$ cat config.mk
export PLATFORM = ihp-sg13g2
export DESIGN_NAME = soc_reset_sequencer_flat
export DESIGN_NICKNAME = d
export VERILOG_FILES = /design/src/rtl/soc_reset_pkg.sv /design/src/rtl/soc_reset_sequencer_if.sv /design/src/rtl/soc_reset_sequencer_lock_filter.sv /design/src/rtl/soc_reset_sequencer.sv /design/src/flat_wrapper.sv
export SDC_FILE = /design/constraint.sdc
export NUM_CORES = 1
export LEC_CHECK = 0
export BUFFER_PORTS_ARGS = -buffer_cell sg13g2_buf_4
export CAP_MARGIN = 20
export CORE_UTILIZATION = 43
export CTS_BUF_LIST = sg13g2_buf_4
export DETAILED_ROUTE_END_ITERATION = 7
export GPL_ROUTABILITY_DRIVEN = 0
export PLACE_DENSITY_LB_ADDON = 0.08
export SYNTH_ARGS = -nofsm -noshare
export SYNTH_HDL_FRONTEND = slang
export SYNTH_HIERARCHICAL = 1
export SYNTH_SLANG_ARGS = --single-unit
$ cat constraint.sdc
create_clock -name clk -period 4.04 [get_ports clk]
set_input_delay 0.606 -clock clk [delete_from_list [all_inputs] [get_ports clk]]
set_output_delay 0.606 -clock clk [all_outputs]
set_load 0.02 [all_outputs]
$ cat src/rtl/soc_reset_pkg.sv
// Shared definitions for the SoC reset sequencer: state encoding and
// debug/status field widths. Also used by the SoC top and the port-A
// debug mux.
package soc_reset_pkg;

  localparam int unsigned STATE_W = 3;
  localparam int unsigned LOST_W  = 8;

  // Encodings are visible on state_out, so they are fixed
  typedef enum logic [STATE_W-1:0] {
    SeqReset    = 3'd0,
    SeqHold     = 3'd1,
    SeqWaitLock = 3'd2,
    SeqRelease  = 3'd3,
    SeqRun      = 3'd4
  } seq_state_e;

endpackage

$ cat src/rtl/soc_reset_sequencer_if.sv
// Status/control bundle of the reset sequencer.
//   master: drives pll_locked_in, sw_reset_req; observes the outputs
//   slave : the sequencer; drives rst_out, lock_ok, seq_done, state_out,
//           lock_lost_count
interface soc_reset_sequencer_if #(
  parameter int unsigned NUM_DOMAINS = 3
);
  import soc_reset_pkg::*;

  logic                   pll_locked_in;
  logic                   sw_reset_req;
  logic [NUM_DOMAINS-1:0] rst_out;
  logic                   lock_ok;
  logic                   seq_done;
  logic [STATE_W-1:0]     state_out;
  logic [LOST_W-1:0]      lock_lost_count;

  modport master (
    output pll_locked_in, sw_reset_req,
    input  rst_out, lock_ok, seq_done, state_out, lock_lost_count
  );

  modport slave (
    input  pll_locked_in, sw_reset_req,
    output rst_out, lock_ok, seq_done, state_out, lock_lost_count
  );

endinterface

$ cat src/rtl/soc_reset_sequencer_lock_filter.sv
// Consecutive-cycle PLL lock qualifier.
//   clk, reset  : clock, synchronous active-high reset
//   locked_in   : raw PLL lock
//   clear       : force the run-length counter to zero
//   enable      : count while high
//   qualified_c : combinational; high on the cycle that completes
//                 LOCK_STABLE_CYCLES consecutive locked cycles
module lock_filter #(
  parameter int unsigned LOCK_STABLE_CYCLES = 1048576
) (
  input  logic clk,
  input  logic reset,
  input  logic locked_in,
  input  logic clear,
  input  logic enable,
  output logic qualified_c
);

  localparam int unsigned LW = $clog2(LOCK_STABLE_CYCLES + 1);
  localparam logic [LW-1:0] LOCK_LAST = LW'(LOCK_STABLE_CYCLES - 1);

  logic [LW-1:0] lock_cnt_q, lock_cnt_d;

  // Run length of locked cycles; any unlocked cycle restarts it
  always_comb begin
    lock_cnt_d = lock_cnt_q;
    if (clear) begin
      lock_cnt_d = '0;
    end else if (enable) begin
      if (!locked_in) lock_cnt_d = '0;
      else            lock_cnt_d = lock_cnt_q + LW'(1);
    end
  end

  always_ff @(posedge clk) begin
    if (reset) lock_cnt_q <= '0;
    else       lock_cnt_q <= lock_cnt_d;
  end

  assign qualified_c = enable && locked_in && (lock_cnt_q == LOCK_LAST);

endmodule

$ cat src/rtl/soc_reset_sequencer.sv
// SoC reset sequencer: holds all domains in reset, qualifies PLL lock,
// then releases domains in index order with a fixed stagger.
//   clk, reset : free-running clock, synchronous active-high reset
//   bus        : slave side of soc_reset_sequencer_if (lock/sw-reset in,
//                per-domain resets, lock_ok, seq_done, state, loss count out)
module soc_reset_sequencer
  import soc_reset_pkg::*;
#(
  parameter int unsigned NUM_DOMAINS        = 3,
  parameter int unsigned HOLD_CYCLES        = 32768,
  parameter int unsigned LOCK_STABLE_CYCLES = 1048576,
  parameter int unsigned STAGGER_CYCLES     = 16
) (
  input  logic                        clk,
  input  logic                        reset,
  soc_reset_sequencer_if.slave        bus
);

  localparam int unsigned HW = $clog2(HOLD_CYCLES + 1);
  localparam int unsigned SW = $clog2(STAGGER_CYCLES + 1);
  localparam int unsigned IW = $clog2(NUM_DOMAINS + 1);

  localparam logic [HW-1:0]     HOLD_LAST = HW'(HOLD_CYCLES - 1);
  localparam logic [SW-1:0]     STAG_LAST = SW'(STAGGER_CYCLES - 1);
  localparam logic [IW-1:0]     IDX_LAST  = IW'(NUM_DOMAINS - 1);
  localparam logic [LOST_W-1:0] LOST_MAX  = '1;

  seq_state_e             state_q, state_d;
  logic [HW-1:0]          hold_cnt_q, hold_cnt_d;
  logic [SW-1:0]          stagger_cnt_q, stagger_cnt_d;
  logic [IW-1:0]          idx_q, idx_d;
  logic [NUM_DOMAINS-1:0] rst_out_q, rst_out_d;
  logic                   lock_ok_q, lock_ok_d;
  logic                   seq_done_q, seq_done_d;
  logic [LOST_W-1:0]      lost_q, lost_d;

  logic                   qualified_c;
  logic                   lock_loss_c;
  logic [NUM_DOMAINS-1:0] release_mask_c;

  lock_filter #(
    .LOCK_STABLE_CYCLES(LOCK_STABLE_CYCLES)
  ) u_lock_filter (
    .clk        (clk),
    .reset      (reset),
    .locked_in  (bus.pll_locked_in),
    .clear      (state_q != SeqWaitLock),
    .enable     (state_q == SeqWaitLock),
    .qualified_c(qualified_c)
  );

  // One-hot of the domain released next
  always_comb begin
    release_mask_c = '0;
    for (int k = 0; k < NUM_DOMAINS; k++) begin
      if (idx_q == IW'(k)) release_mask_c[k] = 1'b1;
    end
  end

  // Next-state and registered-output logic
  always_comb begin
    state_d       = state_q;
    hold_cnt_d    = hold_cnt_q;
    stagger_cnt_d = stagger_cnt_q;
    idx_d         = idx_q;
    rst_out_d     = rst_out_q;
    lock_ok_d     = lock_ok_q;
    seq_done_d    = seq_done_q;
    lost_d        = lost_q;

    lock_loss_c = ((state_q == SeqRelease) || (state_q == SeqRun)) && !bus.pll_locked_in;

    if (bus.sw_reset_req || lock_loss_c) begin
      // Restart; a software request masks a coincident lock loss
      state_d       = SeqReset;
      rst_out_d     = '1;
      lock_ok_d     = 1'b0;
      seq_done_d    = 1'b0;
      hold_cnt_d    = '0;
      stagger_cnt_d = '0;
      idx_d         = '0;
      if (!bus.sw_reset_req && (lost_q != LOST_MAX)) lost_d = lost_q + LOST_W'(1);
    end else begin
      case (state_q)
        SeqReset: begin
          state_d    = SeqHold;
          hold_cnt_d = '0;
          rst_out_d  = '1;
          lock_ok_d  = 1'b0;
          seq_done_d = 1'b0;
        end
        SeqHold: begin
          hold_cnt_d = hold_cnt_q + HW'(1);
          if (hold_cnt_q == HOLD_LAST) state_d = SeqWaitLock;
        end
        SeqWaitLock: begin
          if (qualified_c) begin
            state_d       = SeqRelease;
            lock_ok_d     = 1'b1;
            stagger_cnt_d = '0;
            idx_d         = '0;
          end
        end
        SeqRelease: begin
          if (stagger_cnt_q == STAG_LAST) begin
            rst_out_d     = rst_out_q & ~release_mask_c;
            stagger_cnt_d = '0;
            idx_d         = idx_q + IW'(1);
            if (idx_q == IDX_LAST) begin
              state_d    = SeqRun;
              seq_done_d = 1'b1;
            end
          end else begin
            stagger_cnt_d = stagger_cnt_q + SW'(1);
          end
        end
        SeqRun: begin
        end
        default: begin
          // Corrupted encoding: fall back to a full restart
          state_d       = SeqReset;
          rst_out_d     = '1;
          lock_ok_d     = 1'b0;
          seq_done_d    = 1'b0;
          hold_cnt_d    = '0;
          stagger_cnt_d = '0;
          idx_d         = '0;
        end
      endcase
    end
  end

  always_ff @(posedge clk) begin
    if (reset) begin
      state_q       <= SeqReset;
      hold_cnt_q    <= '0;
      stagger_cnt_q <= '0;
      idx_q         <= '0;
      rst_out_q     <= '1;
      lock_ok_q     <= 1'b0;
      seq_done_q    <= 1'b0;
      lost_q        <= '0;
    end else begin
      state_q       <= state_d;
      hold_cnt_q    <= hold_cnt_d;
      stagger_cnt_q <= stagger_cnt_d;
      idx_q         <= idx_d;
      rst_out_q     <= rst_out_d;
      lock_ok_q     <= lock_ok_d;
      seq_done_q    <= seq_done_d;
      lost_q        <= lost_d;
    end
  end

  assign bus.rst_out         = rst_out_q;
  assign bus.lock_ok         = lock_ok_q;
  assign bus.seq_done        = seq_done_q;
  assign bus.state_out       = state_q;
  assign bus.lock_lost_count = lost_q;

endmodule

$ cat src/flat_wrapper.sv
// flat-port wrapper written by rule: the top's interface ports become plain ports
module soc_reset_sequencer_flat import soc_reset_pkg::*;
#(
  parameter int unsigned NUM_DOMAINS        = 3,
  parameter int unsigned HOLD_CYCLES        = 32768,
  parameter int unsigned LOCK_STABLE_CYCLES = 1048576,
  parameter int unsigned STAGGER_CYCLES     = 16
)
  (clk, reset, bus_pll_locked_in, bus_sw_reset_req, bus_rst_out, bus_lock_ok, bus_seq_done, bus_state_out, bus_lock_lost_count);
  soc_reset_sequencer_if #(.NUM_DOMAINS(NUM_DOMAINS)) bus_i ();
  input  logic clk;
  input  logic reset;
  input wire logic [$bits(bus_i.pll_locked_in)-1:0] bus_pll_locked_in;
  input wire logic [$bits(bus_i.sw_reset_req)-1:0] bus_sw_reset_req;
  output wire logic [$bits(bus_i.rst_out)-1:0] bus_rst_out;
  output wire logic [$bits(bus_i.lock_ok)-1:0] bus_lock_ok;
  output wire logic [$bits(bus_i.seq_done)-1:0] bus_seq_done;
  output wire logic [$bits(bus_i.state_out)-1:0] bus_state_out;
  output wire logic [$bits(bus_i.lock_lost_count)-1:0] bus_lock_lost_count;
  assign bus_i.pll_locked_in = bus_pll_locked_in;
  assign bus_i.sw_reset_req = bus_sw_reset_req;
  assign bus_rst_out = bus_i.rst_out;
  assign bus_lock_ok = bus_i.lock_ok;
  assign bus_seq_done = bus_i.seq_done;
  assign bus_state_out = bus_i.state_out;
  assign bus_lock_lost_count = bus_i.lock_lost_count;
  soc_reset_sequencer #(.NUM_DOMAINS(NUM_DOMAINS), .HOLD_CYCLES(HOLD_CYCLES), .LOCK_STABLE_CYCLES(LOCK_STABLE_CYCLES), .STAGGER_CYCLES(STAGGER_CYCLES)) u_core (.clk(clk), .reset(reset), .bus(bus_i));
endmodule
==> flow_metrics.env, run 1 <==
export IMPL_crit_type="reg -> reg"
export IMPL_worstPathRequired_ns=4.20
export IMPL_final_cell_count_no_fill=501
export IMPL_synth_most_common_cell="dfrbpq_1"
export IMPL_design_area_um2=7000
export IMPL_relSlewSlack=0.847
export IMPL_post_cts_resized=0
export IMPL_synth_area_leaders="dfrbpq_1 (49%), a21oi_1 (7.2%), nor2_1 (6.3%)"
export IMPL_cts_tree="built"
export IMPL_syn_area_um2=6010
export IMPL_metal4_length_um=217
export IMPL_cts_sinks=60
export IMPL_via_per_inst=5.83
export IMPL_setup_viol=0
export IMPL_cts_setup_buffers=0
export IMPL_crit_slowest_cell="nor2_1"
export IMPL_wl_mm=9.92
export IMPL_drive_gt1_frac=0.0818
export IMPL_clock_skew_ns=0.00619
export IMPL_tightest_slew_ns=0.383
export IMPL_wire_per_inst_um=19.8
export IMPL_p_total_mw=1.13
export IMPL_vias=2922
export IMPL_ir_drop_mv=1.41
export IMPL_post_route_min_period_ns=1.90
export IMPL_port_buffers=19
export IMPL_hold_start="u_core/stagger_cnt_q[4]"
export IMPL_num_fill_cells=784
export IMPL_drv_fanout=1
export IMPL_slowest_delay_ns=0.26
export IMPL_grt_pass1_wl_mm=16.5
export IMPL_grt_overflow_total=0
export IMPL_violations="max-fanout violations"
export IMPL_critical_path_startpoint_type="flop"
export IMPL_clock_latency_ns=0.28
export IMPL_drv_slew=0
export IMPL_path_max_fanout=7
export IMPL_grt_max_degree=17
export IMPL_crit_buf_inv=3
export IMPL_synth_main_ff_cell="dfrbpq_1"
export IMPL_seq_area_frac_synth=0.489
export IMPL_maxCapViolations=0
export IMPL_synth_seq_cells=60
export IMPL_status="finished, violations left"
export IMPL_hold_violations=0
export IMPL_ys_warn_count=5
export IMPL_num_antenna_cells=0
export IMPL_grt_pass1_vias=2858
export IMPL_yosysTopAreaCellShare=0.489
export IMPL_finalCritPeriodShare=0.469
export IMPL_yosysUniqueCellTypes=31
export IMPL_syn_inst=399
export IMPL_dp_cells=480
export IMPL_fmax_ghz=0.527
export IMPL_fp_dieW_um=153
export IMPL_ant_nets=0
export IMPL_worstPathCellList="nor2b_2 -> nand2b_1 -> inv_1 -> inv_1 -> nor2_1 -> and4_1 -> and2_1 -> o21ai_1 -> inv_1 -> o21ai_1 -> o21ai_1 -> a21oi_1"
export IMPL_synth_top_area_cell="dfrbpq_1"
export IMPL_numCtsBuffers=17
export IMPL_drt_iter0_drc=164
export IMPL_root_buffer="buf_4"
export IMPL_fin_tns_setup_ns=0
export IMPL_rsz0062_at_grt="no"
export IMPL_endpoint_kind="flop"
export IMPL_synth_area_per_cell_um2=15.1
export IMPL_holdCritPathClass="reg -> reg"
export IMPL_taps=0
export IMPL_p_leak_nw=416
export IMPL_holdWs_ns=0.292
export IMPL_netSwitchingFraction=0.146
export IMPL_post_dp_cell_area_um2=6730
export IMPL_die_y_um=153
export IMPL_antenna_found_initial=0
export IMPL_metal2_length_mm=5.21
export IMPL_pin_count=20
export IMPL_ctsHoldBuffers=0
export IMPL_cts_htree_levels=4
export IMPL_dieArea_um2=23500
export IMPL_grtUsageTotal=0.0606
export IMPL_num_rows=30
export IMPL_critPathLaunch="u_core/bus.state_out[1]"
export IMPL_pwr_share_clk=0.267
export IMPL_p_comb_frac=0.022
export IMPL_reg2reg_from="u_core/bus.state_out[1]"
export IMPL_power_density_nw_per_um2=161
export IMPL_critPathArrivalTime_ns=2.06
export IMPL_p_sw_mw=0.164
export IMPL_crit_family="simple AND/OR/NAND/NOR gates"
export IMPL_clockBufferDepth=2
export IMPL_synth_common_cells="dfrbpq_1 (60), nor2_1 (52), a21oi_1 (48)"
export IMPL_start_util=0.451
export IMPL_coreArea_um2=13300
export IMPL_p_int_mw=0.960
export IMPL_seq_power_share=0.711
export IMPL_clk_pin_slew_ns=0.04
export IMPL_nets=503
export IMPL_dp_hpwl_mm=7.42
export IMPL_drtPass1Iterations=4
export IMPL_drc_errors=0
export IMPL_wl_metal3_mm=4.49
export IMPL_area_growth_pct=16.4
[metal layers]
metal	part of all wire	track usage
Metal2	0.53	0.150
Metal3	0.45	0.0984
Metal5	0	0
Metal4	0.022	0
[cell families after synthesis]
kind of cell	synth area share
compound gates	0.167
simple gates	0.278
xor+xnor	0.0217
buf+inv	0.0395
mux	0.00302
flops	0.489
other cells	0.00241
[power by group through the flow]
stage	combinational, mW	sequential (mW)	clock [mW]
after global routing	0.0288	0.799	0.337
after detailed placement	0.0244	0.809	0
after global placement	0.0243	0.809	0
after CTS	0.0245	0.799	0.311
final	0.0249	0.800	0.301
after floorplan	0.0161	0.809	0
[area by class of cell]
cell class	count	area [um2]	area share
sequential	60	2940	0.420
multi-input combinational	300	2820	0.403
tie	60	435	0.0622
timing repair buffer	37	406	0.0581
clock buffer	17	247	0.0353
inverter	23	125	0.0179
clock inverter	4	21.8	0.00311
[state kept, by name (all words and copies together), names as in the netlist]
register and cells:
u_core/bus.lock_ok 1, u_core/stagger_cnt_q 5, u_core/bus.state_out 3, u_core/u_lock_filter/lock_cnt_q 21, u_core/hold_cnt_q 16, u_core/bus.seq_done 1
u_core/bus.rst_out 3, u_core/bus.lock_lost_count 8, u_core/idx_q 2
[tightest hold or removal path: cells and delay by family, from the launching register on]
kind / cells / cell delay [ns]
flops: 1 / 0.19
simple gates: 1 / 0.03
compound gates: 1 / 0.04
[stage by stage]
step | util | setup slack (ns)
after global placement | 0.504 | 2.06
after CTS | 0.525 | 2.15
after floorplan | - | 2.24
after detailed placement | 0.504 | 2.02
after global routing | 0.525 | 1.91
final | 0.525 | 2.14
[path summary, 6_finish.rpt]
check / end / slack (ns) / cells after the start
min: u_core/stagger_cnt_q[4] / 0.29 / 2
min reg2reg: u_core/stagger_cnt_q[4] / 0.29 / 2
max: u_core/stagger_cnt_q[2] / 2.14 / 12
max reg2reg: u_core/stagger_cnt_q[2] / 2.14 / 12
[cells in the final DEF (no fill, tap or decap), types with 2 or more instances in the layout]
| cell type | n |
|---|---|
| nand3_1 | 19 |
| nand2b_1 | 6 |
| dfrbpq_1 | 60 |
| nand4_1 | 20 |
| or2_1 | 5 |
| nand3b_1 | 8 |
| and2_1 | 12 |
| a21oi_1 | 48 |
| buf_4 | 36 |
| xor2_1 | 4 |
| nand2_1 | 29 |
| nor4_2 | 2 |
| tiehi | 60 |
| nor4_1 | 6 |
| inv_1 | 27 |
| nor3_1 | 13 |
| o21ai_1 | 39 |
| a21o_1 | 6 |
| nor3_2 | 2 |
| nor2_1 | 52 |
| xnor2_1 | 5 |
| a221oi_1 | 2 |
| a22oi_1 | 10 |
| nor2b_1 | 6 |
| and3_1 | 2 |
| buf_1 | 18 |
No activity file was read; power rests on OpenSTA's default activity.
==> run 2: changes to the inputs <==
==> constraint.sdc (replaced) <==
create_clock -name clk -period 1.9 [get_ports clk]
set_input_delay 0.285 -clock clk [delete_from_list [all_inputs] [get_ports clk]]
set_output_delay 0.285 -clock clk [all_outputs]
set_load 0.02 [all_outputs]
==> flow_metrics.env, run 2 (same netlist as run 1, synthesis figures left out) <==
export IMPL_dpl_worst_slack_ns=0.201
export IMPL_dp_hpwl_mm=7.44
export IMPL_crit_family="simple AND/OR/NAND/NOR gates"
export IMPL_antenna_found_initial=0
export IMPL_num_antenna_cells=0
export IMPL_reg2reg_from="u_core/u_lock_filter/lock_cnt_q[11]"
export IMPL_critPathLaunch="u_core/u_lock_filter/lock_cnt_q[11]"
export IMPL_crit_buf_inv=2
export IMPL_critical_path_startpoint_type="flop"
export IMPL_pin_count=20
export IMPL_grtUsageTotal=0.0615
export IMPL_regToRegSetupSlack_ns=0.20
export IMPL_fmax_ghz=0.588
export IMPL_setup_viol=0
export IMPL_hold_violations=0
export IMPL_numCtsBuffers=17
export IMPL_post_cts_resized=0
export IMPL_via_per_inst=5.80
export IMPL_clk_pin_slew_ns=0.04
export IMPL_clockBufferDepth=2
export IMPL_ir_drop_mv=4.04
export IMPL_drt_iter0_drc=200
export IMPL_metal2_length_mm=5.23
export IMPL_p_int_mw=2.04
export IMPL_crit_slowest_cell="dfrbpq_1"
export IMPL_dieArea_um2=23500
export IMPL_fin_tns_setup_ns=0
export IMPL_rsz0062_at_grt="no"
export IMPL_finalCritPeriodShare=0.895
export IMPL_slowest_delay_ns=0.25
export IMPL_clock_skew_ns=0.00489
export IMPL_nets=511
export IMPL_wire_per_inst_um=19.4
export IMPL_drive_gt1_frac=0.0845
export IMPL_area_growth_pct=17.5
export IMPL_violations="max-fanout violations"
export IMPL_largest_register_ffs=21
export IMPL_num_rows=30
export IMPL_grt_pass1_vias=3020
export IMPL_taps=0
export IMPL_relSlewSlack=0.852
export IMPL_pwr_share_clk=0.264
export IMPL_root_buffer="buf_4"
export IMPL_drc_errors=0
export IMPL_critPathArrivalTime_ns=1.86
export IMPL_ctsHoldBuffers=0
export IMPL_grt_pass1_wl_mm=16.8
export IMPL_ant_nets=0
export IMPL_seq_power_share=0.713
export IMPL_drv_fanout=1
export IMPL_vias=2951
export IMPL_worst_path_most_repeated_cell="o21ai_1"
export IMPL_maxCapViolations=0
export IMPL_port_buffers=19
export IMPL_drtPass1Iterations=4
export IMPL_metal4_length_um=177
export IMPL_crit_type="reg -> reg"
export IMPL_coreArea_um2=13300
export IMPL_post_route_min_period_ns=1.70
export IMPL_worstPathCellList="nand4_1 -> buf_4 -> nor4_2 -> and4_1 -> and2_1 -> o21ai_1 -> inv_1 -> o21ai_1 -> o21ai_1 -> a21oi_1"
export IMPL_grt_overflow_total=0
export IMPL_wl_metal3_mm=4.47
export IMPL_grt_max_degree=17
export IMPL_p_sw_mw=0.342
export IMPL_netSwitchingFraction=0.143
export IMPL_status="finished, violations left"
export IMPL_tightest_slew_ns=0.371
export IMPL_endpoint_kind="flop"
export IMPL_start_util=0.451
export IMPL_cts_setup_buffers=0
export IMPL_cts_sinks=60
export IMPL_worstPathRequired_ns=2.06
export IMPL_drv_slew=0
export IMPL_clock_latency_ns=0.28
export IMPL_worst_slack_ns=0.200
export IMPL_top_register="u_core/u_lock_filter/lock_cnt_q"
export IMPL_cts_htree_levels=4
export IMPL_die_y_um=153
export IMPL_path_max_fanout=8
export IMPL_p_comb_frac=0.022
export IMPL_cts_tree="built"
export IMPL_mostFrequentLayoutCells="dfrbpq_1 (60), tiehi (60), nor2_1 (52)"
export IMPL_p_leak_nw=415
export IMPL_hold_start="bus_pll_locked_in"
export IMPL_wl_mm=9.88
export IMPL_holdCritPathClass="in -> reg"
export IMPL_fp_dieW_um=153
export IMPL_power_density_nw_per_um2=338
==> run 2: cell count changes in the layout (fill, tap and decap cells not counted) <==
cell   delta
buf_1     +6
buf_2     +1
buf_4     +1
==> run 2: worst reg2reg max path: cells and delay by family (launching register included) <==
family	cells	stage delay, ns
AOI/OAI and AO/OA	4	0.47
buffers and inverters	2	0.17
DFF	1	0.25
and+or+nand+nor	4	0.70
==> run 2: final timing paths <==
kind | cells after the start | end
worst max register to register | 10 | u_core/stagger_cnt_q[2]
worst max-delay path | 10 | u_core/stagger_cnt_q[2]
worst min-delay path | 3 | u_core/u_lock_filter/lock_cnt_q[9]
worst min register to register | 2 | u_core/stagger_cnt_q[4]
==> run 2: routing by layer <==
layer	up-vias	GRT usage	part of all wire
Metal3	46	0.0998	0.45
Metal1	1611	-	-
Metal5	-	0	0
Metal4	0	0.000194	0.018
Metal2	1294	0.152	0.53
==> run 2: final cells by class <==
class | count | area [um2]
clock buffer | 17 | 247
timing repair buffer | 45 | 474
sequential | 60 | 2940
inverter | 23 | 125
tie | 60 | 435
multi-input combinational | 300 | 2820
clock inverter | 4 | 21.8
fill | 770 | 6270
==> run 2: power groups by stage <==
stage	sequential (mW)	clock, mW	combinational, mW
global placement	1.72	0	0.0521
floorplan	1.72	0	0.0341
global route	1.70	0.710	0.0616
finish	1.70	0.631	0.0535
detailed placement	1.72	0	0.0526
CTS	1.70	0.654	0.0526
==> run 2: per-stage QoR <==
step | cell area, um2 | hold WS (ns) | util | total power, mW | instances
6_report | 7060 | 0.242 | 0.530 | 2.38 | 509
5_1_grt | 7060 | 0.222 | 0.530 | 2.47 | 509
4_1_cts | 7050 | 0.225 | 0.529 | 2.41 | 508
3_5_place_dp | 6780 | 0.284 | 0.508 | 1.77 | 487
3_3_place_gp | 6780 | 0.276 | 0.508 | 1.77 | 487
2_1_floorplan | 6430 | 0.265 | - | 1.75 | 457
==> run 3: changes to the inputs <==
--- a/config.mk
+++ b/config.mk
@@ -14,5 +14,4 @@
 export PLACE_DENSITY_LB_ADDON = 0.08
 export SYNTH_ARGS = -nofsm -noshare
 export SYNTH_HDL_FRONTEND = slang
-export SYNTH_HIERARCHICAL = 1
 export SYNTH_SLANG_ARGS = --single-unit
==> flow_metrics.env, run 3 <==
export IMPL_pin_count=20
export IMPL_synth_area_leaders="dfrbpq_1 (51%), nor2_1 (6.7%), a21oi_1 (4.4%)"
export IMPL_clk_pin_slew_ns=0.04
export IMPL_regToRegSetupSlack_ns=0.33
export IMPL_start_util=0.440
export IMPL_violations="max-fanout violations"
export IMPL_drv_slew=0
export IMPL_post_route_min_period_ns=1.57
export IMPL_holdCritPathClass="in -> reg"
export IMPL_hold_violations=0
export IMPL_ir_drop_mv=3.15
export IMPL_setup_viol=0
export IMPL_p_sw_mw=0.344
export IMPL_nets=466
export IMPL_cts_sinks=60
export IMPL_reg2reg_from="u_core.bus.state_out[0]"
export IMPL_fmax_ghz=0.639
export IMPL_post_cts_resized=0
export IMPL_grt_pass1_vias=2724
export IMPL_area_growth_pct=17.9
export IMPL_ctsHoldBuffers=0
export IMPL_ys_warn_count=1
export IMPL_yosysUniqueCellTypes=29
export IMPL_clock_skew_ns=0.00834
export IMPL_critPathLaunch="u_core.bus.state_out[0]"
export IMPL_wl_mm=8.92
export IMPL_tightest_slew_ns=0.344
export IMPL_via_per_inst=5.70
export IMPL_num_fill_cells=764
export IMPL_crit_type="reg -> reg"
export IMPL_largest_register_ffs=21
export IMPL_drc_errors=0
export IMPL_p_int_mw=2.04
export IMPL_seq_power_share=0.712
export IMPL_critPathArrivalTime_ns=1.72
export IMPL_synth_area_per_cell_um2=16.1
export IMPL_synth_most_common_cell="dfrbpq_1"
export IMPL_p_comb_frac=0.022
export IMPL_ant_nets=0
export IMPL_hold_start="reset"
export IMPL_grt_overflow_total=0
export IMPL_post_dp_cell_area_um2=6510
export IMPL_synth_main_ff_cell="dfrbpq_1"
export IMPL_mostFrequentLayoutCells="dfrbpq_1 (60), tiehi (60), nor2_1 (53)"
export IMPL_drtPass1Iterations=4
export IMPL_synth_top_area_cell="dfrbpq_1"
export IMPL_pwr_share_clk=0.266
export IMPL_path_max_fanout=8
export IMPL_worstPathRequired_ns=2.06
export IMPL_netSwitchingFraction=0.144
export IMPL_cts_tree="built"
export IMPL_design_area_um2=6780
export IMPL_critical_path_startpoint_type="flop"
export IMPL_fp_dieW_um=151
export IMPL_wire_per_inst_um=19.2
export IMPL_yosysTopAreaCellShare=0.511
export IMPL_status="finished, violations left"
export IMPL_numCtsBuffers=17
export IMPL_num_antenna_cells=0
export IMPL_rsz0062_at_grt="no"
export IMPL_cts_htree_levels=4
export IMPL_maxCapViolations=0
export IMPL_drt_iter0_drc=134
export IMPL_antenna_found_initial=0
export IMPL_relSlewSlack=0.863
export IMPL_root_buffer="buf_4"
export IMPL_dieArea_um2=22700
export IMPL_seq_area_frac_synth=0.511
export IMPL_synth_common_cells="dfrbpq_1 (60), nor2_1 (53), a21oi_1 (28)"
export IMPL_power_density_nw_per_um2=352
export IMPL_coreArea_um2=13100
export IMPL_dp_hpwl_mm=6.74
export IMPL_top_register="u_core.u_lock_filter.lock_cnt_q"
export IMPL_metal4_length_um=229
export IMPL_num_rows=30
export IMPL_grt_pass1_wl_mm=15.3
export IMPL_drive_gt1_frac=0.0841
export IMPL_port_buffers=19
export IMPL_endpoint_kind="flop"
export IMPL_fin_tns_setup_ns=0
export IMPL_drv_fanout=1
export IMPL_wl_metal3_mm=3.95
export IMPL_taps=0
export IMPL_grt_max_degree=17
export IMPL_metal2_length_mm=4.72
export IMPL_cts_setup_buffers=0
export IMPL_grtUsageTotal=0.0593
export IMPL_vias=2647
export IMPL_syn_area_um2=5750
export IMPL_finalCritPeriodShare=0.824
export IMPL_synth_seq_cells=60
export IMPL_p_leak_nw=415
export IMPL_die_y_um=151
export IMPL_syn_inst=357
export IMPL_clockBufferDepth=2
export IMPL_clock_latency_ns=0.28
-- run 3: changes by cell type in the layout (fill, tap and decap cells not counted), sizes merged, moves of 3 or more --
cell / before / now
and4: 1 / 5
xnor2: 5 / 13
o21ai: 39 / 15
nand2: 29 / 22
a21oi: 48 / 28
nor4: 8 / 11
xor2: 4 / 17
buf: 62 / 55
nand3b: 8 / 1
nand2b: 6 / 1
a22oi: 10 / 5
-- run 3: path summary, 6_finish.rpt --
path,end,cells after the start
hold reg to reg,u_core.bus.seq_done,2
setup reg to reg,u_core.hold_cnt_q[14],8
hold / removal,u_core.bus.lock_lost_count[6],2
setup / recovery,u_core.hold_cnt_q[14],8
-- run 3: final cells by class --
cell class                      count  area, um2  area share
Timing Repair Buffer               38        414      0.0610
Sequential cell                    60       2940       0.434
Clock inverter                      4       21.8     0.00321
Multi-Input combinational cell    262       2600       0.383
Tie cell                           60        435      0.0642
Clock buffer                       17        247      0.0364
Inverter                           23        125      0.0185
-- run 3: metrics by stage --
stage | instances | worst slack (ns) | power [mW] | hold slack [ns] | util
floorplan | 416 | 0.609 | 1.75 | 0.277 | -
global placement | 443 | 0.468 | 1.77 | 0.287 | 0.498
detailed placement | 443 | 0.375 | 1.77 | 0.288 | 0.498
CTS | 464 | 0.365 | 2.41 | 0.142 | 0.519
global route | 464 | 0.229 | 2.48 | 0.126 | 0.519
finish | 464 | 0.334 | 2.39 | 0.156 | 0.519
-- run 3: logic make-up after synthesis --
logic type             synth area share
AND/OR/NAND/NOR                   0.269
flip-flops                        0.511
AO/OA/AOI/OAI                     0.100
buffers and inverters            0.0360
XOR/XNOR                         0.0757
multiplexers                    0.00631
other                           0.00126
-- run 3: critical path, stage by stage, from the launching register on --
cell      delay, ns
dfrbpq_1       0.21
buf_1          0.16
nor2b_1        0.16
a22oi_1        0.15
o21ai_1        0.15
buf_1          0.16
buf_1          0.18
buf_1          0.20
nor3_1         0.08
-- run 3: metal layers --
layer,GRT usage,part of all wire
Metal2,0.149,0.53
Metal3,0.0941,0.44
Metal4,0.000611,0.026
Metal5,0,0.0031
-- run 3: power groups by stage --
stage | registers (mW) | logic (mW) | clock network [mW]
6_report | 1.70 | 0.0515 | 0.635
5_1_grt | 1.70 | 0.0587 | 0.720
4_1_cts | 1.70 | 0.0500 | 0.662
3_5_place_dp | 1.72 | 0.0499 | 0
3_3_place_gp | 1.72 | 0.0499 | 0
2_1_floorplan | 1.72 | 0.0325 | 0
